==> config.mk <==
export PLATFORM = asap7
export DESIGN_NAME = md_hazard_ctrl
export DESIGN_NICKNAME = d
export VERILOG_FILES = /design/src/rtl/mips_pkg.sv /design/src/rtl/md_busy_cnt.sv /design/src/rtl/md_hazard_ctrl.sv
export SDC_FILE = /design/constraint.sdc
export NUM_CORES = 1
export LEC_CHECK = 0
export ABC_AREA = 1
export BUFFER_PORTS_ARGS = -buffer_cell BUFx2_ASAP7_75t_R
export CAP_MARGIN = 10
export CORE_UTILIZATION = 40
export CORNER = BC
export CTS_BUF_LIST = BUFx8_ASAP7_75t_R
export DETAILED_ROUTE_END_ITERATION = 10
export PLACE_DENSITY = 0.68
export SLEW_MARGIN = 40
export SYNTH_ARGS = -nofsm -noshare
export SYNTH_HDL_FRONTEND = slang
export SYNTH_SLANG_ARGS = --single-unit
export TNS_END_PERCENT = 30
==> constraint.sdc <==
# times in ps, capacitances in fF
create_clock -name clk -period 151 [get_ports clk]
set_input_delay 15.1 -clock clk [delete_from_list [all_inputs] [get_ports clk]]
set_output_delay 15.1 -clock clk [all_outputs]
set_load 1 [all_outputs]
==> src/rtl/mips_pkg.sv <==
// ============================================================================
// Module      : mips_pkg
// Description : Shared opcode/funct codes, forward-select encodings and
//               hazard helper functions for the MIPS ID-stage controller.
// Revision    : 1.0 - initial release
// ============================================================================
`default_nettype none

package mips_pkg;

  typedef logic [1:0] tuse_t;
  typedef logic [1:0] fwd_t;

  // Per-field read descriptor: rd=0 means the field is not a source operand.
  typedef struct packed {
    logic  rd;
    tuse_t tuse;
  } use_t;

  localparam fwd_t FWD_GRF = 2'd0;
  localparam fwd_t FWD_M   = 2'd1;
  localparam fwd_t FWD_W   = 2'd2;

  localparam logic [5:0] OP_SPECIAL = 6'h00;
  localparam logic [5:0] OP_REGIMM  = 6'h01;
  localparam logic [5:0] OP_BEQ     = 6'h04;
  localparam logic [5:0] OP_BNE     = 6'h05;
  localparam logic [5:0] OP_BLEZ    = 6'h06;
  localparam logic [5:0] OP_BGTZ    = 6'h07;
  localparam logic [5:0] OP_ADDI    = 6'h08;
  localparam logic [5:0] OP_ADDIU   = 6'h09;
  localparam logic [5:0] OP_SLTI    = 6'h0a;
  localparam logic [5:0] OP_SLTIU   = 6'h0b;
  localparam logic [5:0] OP_ANDI    = 6'h0c;
  localparam logic [5:0] OP_ORI     = 6'h0d;
  localparam logic [5:0] OP_XORI    = 6'h0e;
  localparam logic [5:0] OP_LB      = 6'h20;
  localparam logic [5:0] OP_LH      = 6'h21;
  localparam logic [5:0] OP_LW      = 6'h23;
  localparam logic [5:0] OP_LBU     = 6'h24;
  localparam logic [5:0] OP_LHU     = 6'h25;
  localparam logic [5:0] OP_SB      = 6'h28;
  localparam logic [5:0] OP_SH      = 6'h29;
  localparam logic [5:0] OP_SW      = 6'h2b;

  localparam logic [5:0] F_SLL   = 6'h00;
  localparam logic [5:0] F_SRL   = 6'h02;
  localparam logic [5:0] F_SRA   = 6'h03;
  localparam logic [5:0] F_JR    = 6'h08;
  localparam logic [5:0] F_JALR  = 6'h09;
  localparam logic [5:0] F_MFHI  = 6'h10;
  localparam logic [5:0] F_MTHI  = 6'h11;
  localparam logic [5:0] F_MFLO  = 6'h12;
  localparam logic [5:0] F_MTLO  = 6'h13;
  localparam logic [5:0] F_MULT  = 6'h18;
  localparam logic [5:0] F_MULTU = 6'h19;
  localparam logic [5:0] F_DIV   = 6'h1a;
  localparam logic [5:0] F_DIVU  = 6'h1b;
  localparam logic [5:0] F_ADDU  = 6'h21;

  function automatic logic gpr_hazard(input logic [4:0] f, input use_t u,
                                      input logic [4:0] a3_e, input logic [1:0] tnew_e,
                                      input logic [4:0] a3_m, input logic [1:0] tnew_m);
    return u.rd && (f != 5'd0) &&
           (((f == a3_e) && (tnew_e > u.tuse)) || ((f == a3_m) && (tnew_m > u.tuse)));
  endfunction

  function automatic fwd_t fwd_select(input logic [4:0] f,
                                      input logic [4:0] a3_m, input logic [1:0] tnew_m,
                                      input logic [4:0] a3_w, input logic regwrite_w);
    if ((f != 5'd0) && (f == a3_m) && (tnew_m == 2'd0)) return FWD_M;
    if ((f != 5'd0) && (f == a3_w) && regwrite_w)       return FWD_W;
    return FWD_GRF;
  endfunction

endpackage

`default_nettype wire

==> src/rtl/md_busy_cnt.sv <==
// ============================================================================
// Module      : md_busy_cnt
// Description : Mult/div occupancy counter; md_busy is a registered flag.
// Revision    : 1.0 - initial release
// ============================================================================
`default_nettype none

module md_busy_cnt #(
  parameter int MULT_CYCLES = 5,
  parameter int DIV_CYCLES  = 10,
  parameter int CNT_W       = 4
) (
  input  logic clk,
  input  logic reset,
  input  logic start_e,
  input  logic is_div_e,
  output logic md_busy
);

  logic [CNT_W-1:0] r_count;
  logic             r_md_busy;
  logic [CNT_W-1:0] w_load;

  assign w_load = is_div_e ? CNT_W'(DIV_CYCLES) : CNT_W'(MULT_CYCLES);

  // The flag is registered alongside the count so it never glitches.
  always_ff @(posedge clk or negedge reset) begin
    if (!reset) begin
      r_count   <= '0;
      r_md_busy <= 1'b0;
    end else if (start_e) begin
      r_count   <= w_load;
      r_md_busy <= (w_load != '0);
    end else if (r_count != '0) begin
      r_count   <= r_count - CNT_W'(1);
      r_md_busy <= (r_count != CNT_W'(1));
    end
  end

  assign md_busy = r_md_busy;

  a_no_restart: assert property (@(posedge clk) disable iff (!reset) !(start_e && r_md_busy));

endmodule

`default_nettype wire

==> src/rtl/md_hazard_ctrl.sv <==
// ============================================================================
// Module      : md_hazard_ctrl
// Description : ID-stage hazard/forwarding control with mult/div busy tracking.
//               Optional stall-cycle counter enabled by macro STALL_CNT_EN.
// Revision    : 1.0 - initial release
// ============================================================================
`default_nettype none

module md_hazard_ctrl
  import mips_pkg::*;
#(
  parameter int MULT_CYCLES = 5,
  parameter int DIV_CYCLES  = 10,
  parameter int CNT_W       = 4
) (
  input  logic        clk,
  input  logic        reset,
  input  logic [31:0] instr_d,
  input  logic [4:0]  a3_e,
  input  logic [1:0]  tnew_e,
  input  logic [4:0]  a3_m,
  input  logic [1:0]  tnew_m,
  input  logic [4:0]  a3_w,
  input  logic        regwrite_w,
  input  logic        start_e,
  input  logic        is_div_e,
  output logic [1:0]  forward_rsd,
  output logic [1:0]  forward_rtd,
  output logic        stall,
  output logic        id_ex_clr,
  output logic        md_busy
`ifdef STALL_CNT_EN
  ,
  output logic [31:0] stall_cnt
`endif
);

  logic [5:0] w_op;
  logic [5:0] w_funct;
  logic [4:0] w_rs;
  logic [4:0] w_rt;
  use_t       w_rs_use;
  use_t       w_rt_use;
  logic       w_is_md;
  logic       w_gpr_stall;
  logic       w_md_stall;
  logic       w_stall;
  logic       w_unused_bits;

  assign w_op          = instr_d[31:26];
  assign w_rs          = instr_d[25:21];
  assign w_rt          = instr_d[20:16];
  assign w_funct       = instr_d[5:0];
  assign w_unused_bits = ^instr_d[15:6];

  always_comb begin
    w_rs_use = '{rd: 1'b0, tuse: 2'd0};
    w_rt_use = '{rd: 1'b0, tuse: 2'd0};
    w_is_md  = 1'b0;
    case (w_op)
      OP_SPECIAL: begin
        case (w_funct)
          F_JR, F_JALR:         w_rs_use = '{rd: 1'b1, tuse: 2'd0};
          F_SLL, F_SRL, F_SRA:  w_rt_use = '{rd: 1'b1, tuse: 2'd1};
          F_MFHI, F_MFLO:       w_is_md  = 1'b1;
          F_MTHI, F_MTLO: begin
            w_rs_use = '{rd: 1'b1, tuse: 2'd1};
            w_is_md  = 1'b1;
          end
          F_MULT, F_MULTU, F_DIV, F_DIVU: begin
            w_rs_use = '{rd: 1'b1, tuse: 2'd1};
            w_rt_use = '{rd: 1'b1, tuse: 2'd1};
            w_is_md  = 1'b1;
          end
          default: begin
            w_rs_use = '{rd: 1'b1, tuse: 2'd1};
            w_rt_use = '{rd: 1'b1, tuse: 2'd1};
          end
        endcase
      end
      OP_REGIMM, OP_BLEZ, OP_BGTZ: w_rs_use = '{rd: 1'b1, tuse: 2'd0};
      OP_BEQ, OP_BNE: begin
        w_rs_use = '{rd: 1'b1, tuse: 2'd0};
        w_rt_use = '{rd: 1'b1, tuse: 2'd0};
      end
      OP_ADDI, OP_ADDIU, OP_SLTI, OP_SLTIU, OP_ANDI, OP_ORI, OP_XORI,
      OP_LB, OP_LH, OP_LW, OP_LBU, OP_LHU:
        w_rs_use = '{rd: 1'b1, tuse: 2'd1};
      OP_SB, OP_SH, OP_SW: begin
        w_rs_use = '{rd: 1'b1, tuse: 2'd1};
        w_rt_use = '{rd: 1'b1, tuse: 2'd2};
      end
      default: ;
    endcase
  end

  assign w_gpr_stall = gpr_hazard(w_rs, w_rs_use, a3_e, tnew_e, a3_m, tnew_m) |
                       gpr_hazard(w_rt, w_rt_use, a3_e, tnew_e, a3_m, tnew_m);
  // start_e covers the issue cycle, before md_busy has registered.
  assign w_md_stall  = w_is_md && (start_e || md_busy);
  assign w_stall     = w_gpr_stall | w_md_stall;

  assign stall       = w_stall;
  assign id_ex_clr   = w_stall;
  assign forward_rsd = fwd_select(w_rs, a3_m, tnew_m, a3_w, regwrite_w);
  assign forward_rtd = fwd_select(w_rt, a3_m, tnew_m, a3_w, regwrite_w);

  md_busy_cnt #(
    .MULT_CYCLES (MULT_CYCLES),
    .DIV_CYCLES  (DIV_CYCLES),
    .CNT_W       (CNT_W)
  ) u_md_busy_cnt (
    .clk      (clk),
    .reset    (reset),
    .start_e  (start_e),
    .is_div_e (is_div_e),
    .md_busy  (md_busy)
  );

`ifdef STALL_CNT_EN
  logic [31:0] r_stall_cnt;

  always_ff @(posedge clk or negedge reset) begin
    if (!reset) r_stall_cnt <= '0;
    else if (w_stall) r_stall_cnt <= r_stall_cnt + 32'd1;
  end

  assign stall_cnt = r_stall_cnt;
`endif

endmodule

`default_nettype wire

==> summary.md, run 1 <==
| Metric | Value |
|---|---|
| Status | `finished with violations` |
| Failing checks | `negative setup slack` |
| Final Cell Area | `27.5 um2` |
| Total of max-cap violations | `0` |
| Ys async rst share | `100%` |
| Vias in the first global route | `1581` |
| # nets final | `301` |
| Final setup viols | `2` |
| Worst R2R Path Depth | `4` |
| DP Area | `25.7 um2` |
| Clk sinks | `5` |
| Min Tclk post-route | `160 ps` |
| Inserted Diodes | `0` |
| Worst R2R Start | `u_md_busy_cnt.r_count[1]` |
| Min-delay worst type | `in -> async` |
| CTS Root Cell | `BUFx8` |
| Worst-margin pin slew | `27.4 ps` |
| Post-Synthesis Cells | `159` |
| Reg2reg setup slack | `16 ps` |
| Synth Area per Inst | `0.117 um2` |
| Slew margin rel. | `91.4%` |
| Area leader, netlist | `XOR2x2` |
| Post-place setup slack | `-21.1 ps` |
| CP startpoint kind | `flop` |
| Register area share after synthesis | `10.2%` |
| Residual DRC | `0` |
| RSZ-0062 raised after global routing | `true` |
| Final hold viol count | `0` |
| Share of the synthesized area in the top cell type | `14.6%` |
| Synth cell types | `31` |
| Synthesized cell area | `18.6 um2` |
| Top Family by Delay on Critical Path | `simple AND/OR/NAND/NOR gates` |
| Crit. End Element | `output pin` |
| Critical path's largest stage delay | `43 ps` |
| Num CTS Buffers | `3` |
| VDD IR max | `2.86 mV` |
| Max Root-Sink Buffers | `2` |
| CP Class | `reg -> out` |
| Rows | `24` |
| TritonCTS clock tree | `built` |
| Detailed Route WL | `398 um` |
| Tot Pwr | `0.390 mW` |
| Die area | `77.8 um2` |
| Final Hold Slack | `2.50 ps` |
| Share of post-route cells with drive strength above 1 | `59.4%` |
| Final HPWL DP | `362 um` |
| #FFs+latches synth | `5` |
| H-tree levels | `1` |
| Worst path required time | `136 ps` |
| Synth area leaders | `XOR2x2 15%, XNOR2x2 11%, NOR2x1 11%` |
| Worst path bufs/invs | `1` |
| LEAKAGE | `18.6 nW` |
| Port Buffers | `52` |
| Overall global routing resource usage | `6.54%` |
| Fmax | `6240 MHz` |
| Crit path max fanout | `2` |
| Die H | `8.82 um` |
| Period utilisation layout | `106%` |
| Pwr/cell area | `14200 nW/um2` |
| First-pass GRT wire length | `661 um` |
| Synth Warn # | `1` |
| Pre-antenna DRT Iters | `2` |
| Clock Latency Late Sink | `31 ps` |
| WL/cell | `1.36 um` |
| CTS clk-pin slew, worst paths | `7 ps` |
| Reg2Reg Capture Point | `u_md_busy_cnt.r_count[0]` |
| Grt ovf | `0` |
| Io pins | `63` |
| CP Cell Sequence | `NAND2x1 > AND4x2 > AOI21x1 > NAND2x2 > BUFx3` |
| Max-slew violation count | `0` |
| Vias | `1561` |
| Die width | `8.82 um` |
| Largest net degree at the start of global routing | `6` |
| Routed vias/inst | `5.35` |
| Area Growth Syn to Fin | `47.5%` |
| Clock Skews | `0.509 ps` |
| Synth Flop Type | `DFFASRHQNx1` |
| Core footprint | `43.7 um2` |
| Worst EP arrival | `145 ps` |
| Worst-path cell with the longest stage delay | `DFFASRHQNx1` |
| Sum of negative setup slack | `-18.6 ps` |
| # fillers | `251` |
| Effective utilization at floorplan | `42.6%` |
| Setup WS post-layout | `-9.30 ps` |
| Iter 0 DRT Violations | `4` |
| Final GP Congestion | `0.549` |
| Antenna-violating nets left | `0` |
how the worst max path moves through the flow:
stage,start,to,slack [ps],cells after the start
finish,u_md_busy_cnt.md_busy,id_ex_clr,-9,5
global route,instr_d[28],id_ex_clr,-16,11
CTS,u_md_busy_cnt.md_busy,stall,-9,5
detailed placement,instr_d[31],stall,-21,12
global placement,instr_d[31],id_ex_clr,-18,12
floorplan,instr_d[27],stall,0.1,11
metrics by stage:
stage	utilization (%)	std cells
floorplan	-	163
global placement	58.7	282
detailed placement	58.7	282
CTS	62.7	292
global route	62.8	292
finish	62.8	292
flip-flops by register name (all words and copies together), names as in the netlist:
register and cells:
u_md_busy_cnt.md_busy 1, u_md_busy_cnt.r_count 4
per-layer routing:
layer  part of all wire [%]  vias to the layer above  wire [um]  GRT usage (%)
M1                        -                      666          -              -
M2                       38                      780        152           14.5
M3                       46                       95        182           13.1
M4                       12                       20         46           2.08
M5                      4.3                        0         17           1.95
M6                        0                        0          0              0
M7                        0                        -          0              0
layout by cell type (no fill, tap or decap), drive strengths merged, types with 5 or more instances in the layout:
master and count:
AND2 8, AND3 5, AOI21 7, BUF 83, DFFASRHQN 5, INV 25, NAND2 17, NAND3 5
NOR2 27, OAI21 5, OR4 5, TIEHI 5, XNOR2 13, XOR2 17
power breakdown:
part	total, mW	internal, mW	switching [mW]
logic	0.218	0.124	0.0938
clock network	0.115	0.0908	0.0247
registers	0.0566	0.0519	0.00465
total	0.390	0.267	0.123
cells in the mapped netlist, types with 2 or more instances:
cell type and n:
AOI21x1 7, NAND2x2 3, NOR2x2 4, XOR2x2 17, NAND3x1 4, AO21x1 4, DFFASRHQNx1 5, AND3x1 4
AND2x2 6, AND2x4 2, NOR2x1 23, OAI21x1 5, OA21x2 3, BUFx6f 2, NOR3x1 4, OR4x1 5
NAND2x1 14, XNOR2x2 13, INVx1 22
worst reg2reg max path, stage by stage (launching register included):
cell	delay, ps
DFFASRHQNx1	42
AND3x1	25
AND3x1	24
INVx1	12
OA211x2	28
cells by family (layout without fill, tap and decap cells):
family / Yosys count / count (layout) / share of synthesized area, %
buf+inv: 27 / 108 / 7.99
other cells: 1 / 5 / 0.235
simple gates: 75 / 75 / 43.1
flops: 5 / 5 / 10.2
xor+xnor: 30 / 30 / 25.8
compound gates: 21 / 21 / 12.6
timing repair:
| item | CTS | global route |
|---|---|---|
| pin swaps | 29 | 6 |
| endpoints found under the hold margin | 5 | 0 |
| resized for setup | 23 | 2 |
| hold buffers | 2 | 0 |
| setup buffers | 4 | 0 |
| setup endpoints to repair | 2 | 5 |
| gates cloned | 0 | 0 |
layout make-up:
| type | instances | area (um2) | share of cell area [%] |
|---|---|---|---|
| Multi-Input combinational cell | 126 | 15.5 | 56.4 |
| Tap cell | 48 | 1.40 | 5.10 |
| Tie cell | 5 | 0.219 | 0.796 |
| Timing Repair Buffer | 80 | 6.74 | 24.5 |
| Clock buffer | 3 | 0.525 | 1.91 |
| Inverter | 24 | 1.17 | 4.25 |
| Clock inverter | 1 | 0.0437 | 0.159 |
| Sequential cell | 5 | 1.90 | 6.90 |
Power figures use the tool's default switching activity.
==> run 2: changes to the inputs <==
--- a/config.mk
+++ b/config.mk
@@ -5,14 +5,14 @@
 export SDC_FILE = /design/constraint.sdc
 export NUM_CORES = 1
 export LEC_CHECK = 0
-export ABC_AREA = 1
+export ABC_AREA = 0
 export BUFFER_PORTS_ARGS = -buffer_cell BUFx2_ASAP7_75t_R
 export CAP_MARGIN = 10
 export CORE_UTILIZATION = 40
 export CORNER = BC
 export CTS_BUF_LIST = BUFx8_ASAP7_75t_R
 export DETAILED_ROUTE_END_ITERATION = 10
-export PLACE_DENSITY = 0.68
+export PLACE_DENSITY = 0.7
 export SLEW_MARGIN = 40
 export SYNTH_ARGS = -nofsm -noshare
 export SYNTH_HDL_FRONTEND = slang
==> summary.md, run 2 <==
| Metric | Value |
|---|---|
| Status | `finished with violations` |
| Synth Area per Inst | `0.119 um2` |
| Area leader, netlist | `XNOR2x2` |
| Min-delay worst type | `in -> reg` |
| Worst-margin pin slew | `41.1 ps` |
| Final hold viol count | `0` |
| Post-Synthesis Cells | `130` |
| VDD IR max | `4.13 mV` |
| Post-place setup slack | `-48.5 ps` |
| Max Root-Sink Buffers | `2` |
| WL M2 | `134 um` |
| Worst path required time | `136 ps` |
| Die H | `8.21 um` |
| Synthesized cell area | `15.4 um2` |
| LEAKAGE | `15.6 nW` |
| Worst R2R Path Depth | `3` |
| Vias | `1541` |
| Total of max-cap violations | `0` |
| Worst EP arrival | `182 ps` |
| Synth Flop Type | `DFFASRHQNx1` |
| TritonCTS clock tree | `built` |
| Area Growth Syn to Fin | `52.3%` |
| Clock Skews | `0.365 ps` |
| Crit. End Element | `output pin` |
| Register area share after synthesis | `12.3%` |
| Max-slew violation count | `0` |
| # fillers | `208` |
| Reg2reg setup slack | `29 ps` |
| First-pass GRT wire length | `650 um` |
| Most numerous cell in the Yosys netlist | `XNOR2x2` |
| Seq. cell area | `1.90 um2` |
| CP startpoint kind | `primary input` |
| Residual DRC | `0` |
| Overall global routing resource usage | `7.39%` |
| Io pins | `63` |
| DR WL M3 | `196 um` |
| Multi-input logic area | `12.8 um2` |
| WL/cell | `1.56 um` |
| H-tree levels | `1` |
| Pre-antenna DRT Iters | `3` |
| Reg2Reg Capture Point | `u_md_busy_cnt.r_count[2]` |
| RSZ-0062 raised after global routing | `true` |
| Ys async rst share | `100%` |
| Postcts setup bufs | `0` |
| Inserted Diodes | `0` |
| Final setup viols | `3` |
| Commonest non-fill, non-tap cells in the layout | `44 x BUFx2, 26 x XNOR2x2, 25 x BUFx3, 19 x INVx1, 10 x AND3x1` |
| Synth area leaders | `XNOR2x2 27%, DFFASRHQNx1 12%, AND3x1 5.7%` |
| Synth Warn # | `1` |
| Failing checks | `negative setup slack` |
| Slew margin rel. | `87.2%` |
| CP Class | `in -> out` |
| Num CTS Buffers | `3` |
| Final Hold Slack | `2.60 ps` |
| Core footprint | `36.6 um2` |
| Crit path max fanout | `4` |
| Period utilisation layout | `131%` |
| #FFs+latches synth | `5` |
| Vias in the first global route | `1570` |
| Sum of negative setup slack | `-93.6 ps` |
| Worst R2R Start | `u_md_busy_cnt.r_count[0]` |
| Die area | `67.4 um2` |
| Clock Latency Late Sink | `31 ps` |
| Rows | `22` |
| CTS Root Cell | `BUFx8` |
| Port Buffers | `52` |
| CP startpoint | `instr_d[29]` |
| Setup crit end | `id_ex_clr` |
| Setup WS post-layout | `-46.4 ps` |
| # nets final | `267` |
| Top cells by count, synth | `26 x XNOR2x2, 18 x INVx1, 10 x AND3x1` |
| Die width | `8.21 um` |
| Detailed Route WL | `396 um` |
| Share of the synthesized area in the top cell type | `27.0%` |
| Largest net degree at the start of global routing | `7` |
| Final HPWL DP | `353 um` |
| Largest register by flop count | `u_md_busy_cnt.r_count` |
| Effective utilization at floorplan | `42.2%` |
| Max reg flops | `4` |
| Routed vias/inst | `6.07` |
| Pwr/cell area | `14600 nW/um2` |
| CTS clk-pin slew, worst paths | `7 ps` |
| Fmax | `5070 MHz` |
| Share of post-route cells with drive strength above 1 | `60.5%` |
| Min Tclk post-route | `197 ps` |
| Synth cell types | `31` |
| Grt ovf | `0` |
| Antenna-violating nets left | `0` |
| Final GP Congestion | `0.508` |
| WL M4 | `38 um` |
| Iter 0 DRT Violations | `21` |
| Clk sinks | `5` |
| Commonest non-fill, non-tap cell in the layout | `BUFx2` |
## run 2: changes by cell type in the layout (fill, tap and decap cells not counted), moves of 7 or more
cell / before / now
NOR2x2: 9 / 0
NOR2x1: 18 / 4
XNOR2x2: 13 / 26
NAND2x1: 14 / 7
BUFx3: 34 / 25
XOR2x2: 17 / 0
## run 2: final cells by class
class / count / area share, %
multi-input combinational: 105 / 54.5
timing repair buffer: 73 / 25.3
tie: 5 / 0.930
clock buffer: 3 / 2.23
sequential: 5 / 8.06
inverter: 18 / 3.35
tap: 44 / 5.46
clock inverter: 1 / 0.186
## run 2: critical path, stage by stage
cell and delay [ps]:
BUFx6f 9, OR3x1 23, OR4x2 34, OA31x2 19, MAJx2 19, AO32x1 21, AO221x2 26, BUFx3 14
## run 2: logic make-up after synthesis
family          count (synthesis)  share of synthesized area (%)
simple gates                   48                           29.4
compound gates                 30                           24.6
xor+xnor                       26                           27.0
buf+inv                        19                           5.57
flops                           5                           12.3
fa+ha+maj                       1                          0.850
other cells                     1                          0.283
## run 2: through the flow
stage               util (%)  instances  total power [mW]  instance area, um2
floorplan                  -        134             0.154                15.6
global placement        61.1        248             0.220                22.3
CTS                     63.6        254             0.340                23.2
global route            64.3        254             0.353                23.5
finish                  64.3        254             0.342                23.5
detailed placement      61.1        248             0.223                22.3
## run 2: worst min path at each step
stage | startpoint | endpoint | slack (ps) | cells past startpoint
floorplan | reset | u_md_busy_cnt.md_busy | -2 | 0
global placement | reset | u_md_busy_cnt.md_busy | 15 | 1
detailed placement | reset | u_md_busy_cnt.md_busy | 16 | 1
CTS | is_div_e | u_md_busy_cnt.r_count[3] | 2 | 3
global route | is_div_e | u_md_busy_cnt.r_count[3] | 2 | 3
finish | is_div_e | u_md_busy_cnt.r_count[3] | 3 | 3
## run 2: routing by layer
metal / GRT usage, % / share of wire (%)
M7: 0 / 0
M6: 0 / 0
M5: 3.09 / 6.6
M4: 2.70 / 9.6
M3: 16.1 / 49
M2: 14.0 / 34
## run 2: timing repair
action | in CTS | in global routing
pin swaps | 2 | 2
gates cloned | 0 | 0
endpoints found under the hold margin | 5 | 0
endpoints found under the setup margin | 4 | 5
gates resized for setup | 2 | 14
hold buffers | 2 | 0
## run 2: power breakdown
part | total (mW) | internal, mW | switching (mW)
Combinational | 0.173 | 0.107 | 0.0661
Clock | 0.114 | 0.0907 | 0.0230
Sequential | 0.0558 | 0.0482 | 0.00764
==> run 3: changes to the inputs <==
--- a/config.mk
+++ b/config.mk
@@ -13,6 +13,7 @@
 export CTS_BUF_LIST = BUFx8_ASAP7_75t_R
 export DETAILED_ROUTE_END_ITERATION = 10
 export PLACE_DENSITY = 0.7
+export SETUP_SLACK_MARGIN = 30.0
 export SLEW_MARGIN = 40
 export SYNTH_ARGS = -nofsm -noshare
 export SYNTH_HDL_FRONTEND = slang
==> summary.md, run 3 (same netlist as run 2, synthesis figures left out) <==
| Metric | Value |
|---|---|
| Clk pwr share | `32.7%` |
| Grt ovf | `0` |
| Share of post-route cells with drive strength above 1 | `61.1%` |
| Max reg flops | `4` |
| Slew margin rel. | `87.1%` |
| Die H | `8.21 um` |
| Period utilisation layout | `130%` |
| Effective utilization at floorplan | `42.2%` |
| Iter 0 DRT Violations | `34` |
| Max Root-Sink Buffers | `2` |
| Die area | `67.4 um2` |
| Tot Pwr | `0.348 mW` |
| Worst path required time | `136 ps` |
| Crit. End Element | `output pin` |
| Sw Ratio | `27.9%` |
| Vias in the first global route | `1578` |
| Worst-margin pin slew | `41.2 ps` |
| H-tree levels | `1` |
| Num CTS Buffers | `3` |
| Switching pwr | `0.0970 mW` |
| Setup WS post-layout | `-45.8 ps` |
| Core footprint | `36.6 um2` |
| Overall global routing resource usage | `7.42%` |
| Area Growth Syn to Fin | `56.2%` |
| First-pass GRT wire length | `652 um` |
| DP Area | `22.3 um2` |
| RSZ-0062 raised after global routing | `true` |
| Final GP Congestion | `0.508` |
| # fillers | `204` |
| Inserted Diodes | `0` |
| Largest register by flop count | `u_md_busy_cnt.r_count` |
| Routed vias/inst | `6.00` |
| Port Buffers | `52` |
| Clock Skews | `0.366 ps` |
| CTS Root Cell | `BUFx8` |
| CP startpoint kind | `primary input` |
| TritonCTS clock tree | `built` |
| # nets final | `268` |
| Failing checks | `negative setup slack` |
| Final core occ | `65.9%` |
| Comb pwr share | `51.2%` |
| Final setup viols | `2` |
| Fmax | `5080 MHz` |
| Residual DRC | `0` |
| Max-slew violation count | `0` |
| Io pins | `63` |
| Final Cell Area | `24.1 um2` |
| Pre-antenna DRT Iters | `4` |
| Commonest non-fill, non-tap cell in the layout | `BUFx2` |
| VDD IR max | `4.13 mV` |
| Rows | `22` |
| Final hold viol count | `0` |
| Detailed Route WL | `396 um` |
| Min-delay worst type | `in -> reg` |
| Crit path max fanout | `4` |
| Worst EP arrival | `182 ps` |
| Cell Int Power | `0.251 mW` |
| Die width | `8.21 um` |
| Post-place setup slack | `-48.5 ps` |
| LEAKAGE | `16.4 nW` |
| CTS clk-pin slew, worst paths | `7 ps` |
| Placed cells | `248` |
| Final HPWL DP | `353 um` |
| Clock Latency Late Sink | `31 ps` |
| Commonest non-fill, non-tap cells in the layout | `36 x BUFx2, 28 x BUFx3, 26 x XNOR2x2, 18 x INVx1, 10 x AND3x1` |
| Status | `finished with violations` |
| Vias | `1529` |
| Pwr/cell area | `14400 nW/um2` |
| Total of max-cap violations | `0` |
| Seq pwr share | `16.1%` |
| WL/cell | `1.55 um` |
| Largest net degree at the start of global routing | `7` |
| Clk sinks | `5` |
| Non-filler cells, final | `255` |
| Antenna-violating nets left | `0` |
| Min Tclk post-route | `197 ps` |
| CP Class | `in -> out` |
==> run 3: changes by cell type in the layout (fill, tap and decap cells not counted), sizes merged <==
cell and change:
BUF +1
==> run 3: through the flow <==
| step | setup TNS, ps | hold WS (ps) |
|---|---|---|
| after floorplan | -51.8 | -1.80 |
| after global placement | -98.3 | 15.4 |
| after detailed placement | -103 | 15.6 |
| after CTS | -90.5 | 2.28 |
| after global routing | -100 | 2.42 |
| final | -91.5 | 2.50 |
==> run 3: final timing paths <==
path,depth (start not counted),startpoint,slack (ps),end
worst max-delay path,8,instr_d[29],-46,id_ex_clr
worst min-delay path,3,is_div_e,2,u_md_busy_cnt.r_count[3]
worst max register to register,4,u_md_busy_cnt.r_count[0],29,u_md_busy_cnt.r_count[1]
worst min register to register,2,u_md_busy_cnt.r_count[3],52,u_md_busy_cnt.r_count[3]
max in group asynchronous,3,reset,138,u_md_busy_cnt.r_count[1]
min in group asynchronous,3,reset,4,u_md_busy_cnt.md_busy
==> run 3: critical path: stages <==
cell and delay [ps]:
BUFx6f 9, OR3x1 23, OR4x2 34, OA31x2 19
MAJx2 19, AO32x1 21, AO221x2 26, BUFx3 14
==> run 3: power by group through the flow <==
stage	logic, mW	registers (mW)	clock network [mW]
3_3_place_gp	0.164	0.0560	0
2_1_floorplan	0.0987	0.0555	0
5_1_grt	0.185	0.0563	0.118
6_report	0.178	0.0559	0.114
3_5_place_dp	0.167	0.0563	0
4_1_cts	0.175	0.0557	0.115
==> run 3: routing by layer <==
layer | wire length, um | track usage (%) | vias to the layer above
M2 | 134 | 13.9 | 770
M6 | 0 | 0 | 0
M1 | - | - | 626
M3 | 195 | 16.2 | 101
M7 | 0 | 0 | -
M5 | 27 | 3.29 | 0
M4 | 38 | 2.70 | 32
==> run 3: what timing repair did <==
item | CTS | global route
setup endpoints to repair | 9 | 9
gates cloned | 0 | 0
setup buffers | 0 | 1
hold buffers | 2 | 0
pin swaps | 9 | 9
endpoints found under the hold margin | 5 | 0
resized for setup | 28 | 7
==> run 3: cell type report <==
type	count	area [um2]	share of cell area (%)
sequential	5	1.90	7.86
clock inverter	1	0.0437	0.181
multi-input combinational	105	12.8	53.1
timing repair buffer	74	6.53	27.1
clock buffer	3	0.525	2.18
tap	44	1.28	5.32
tie	5	0.219	0.907
inverter	18	0.802	3.33
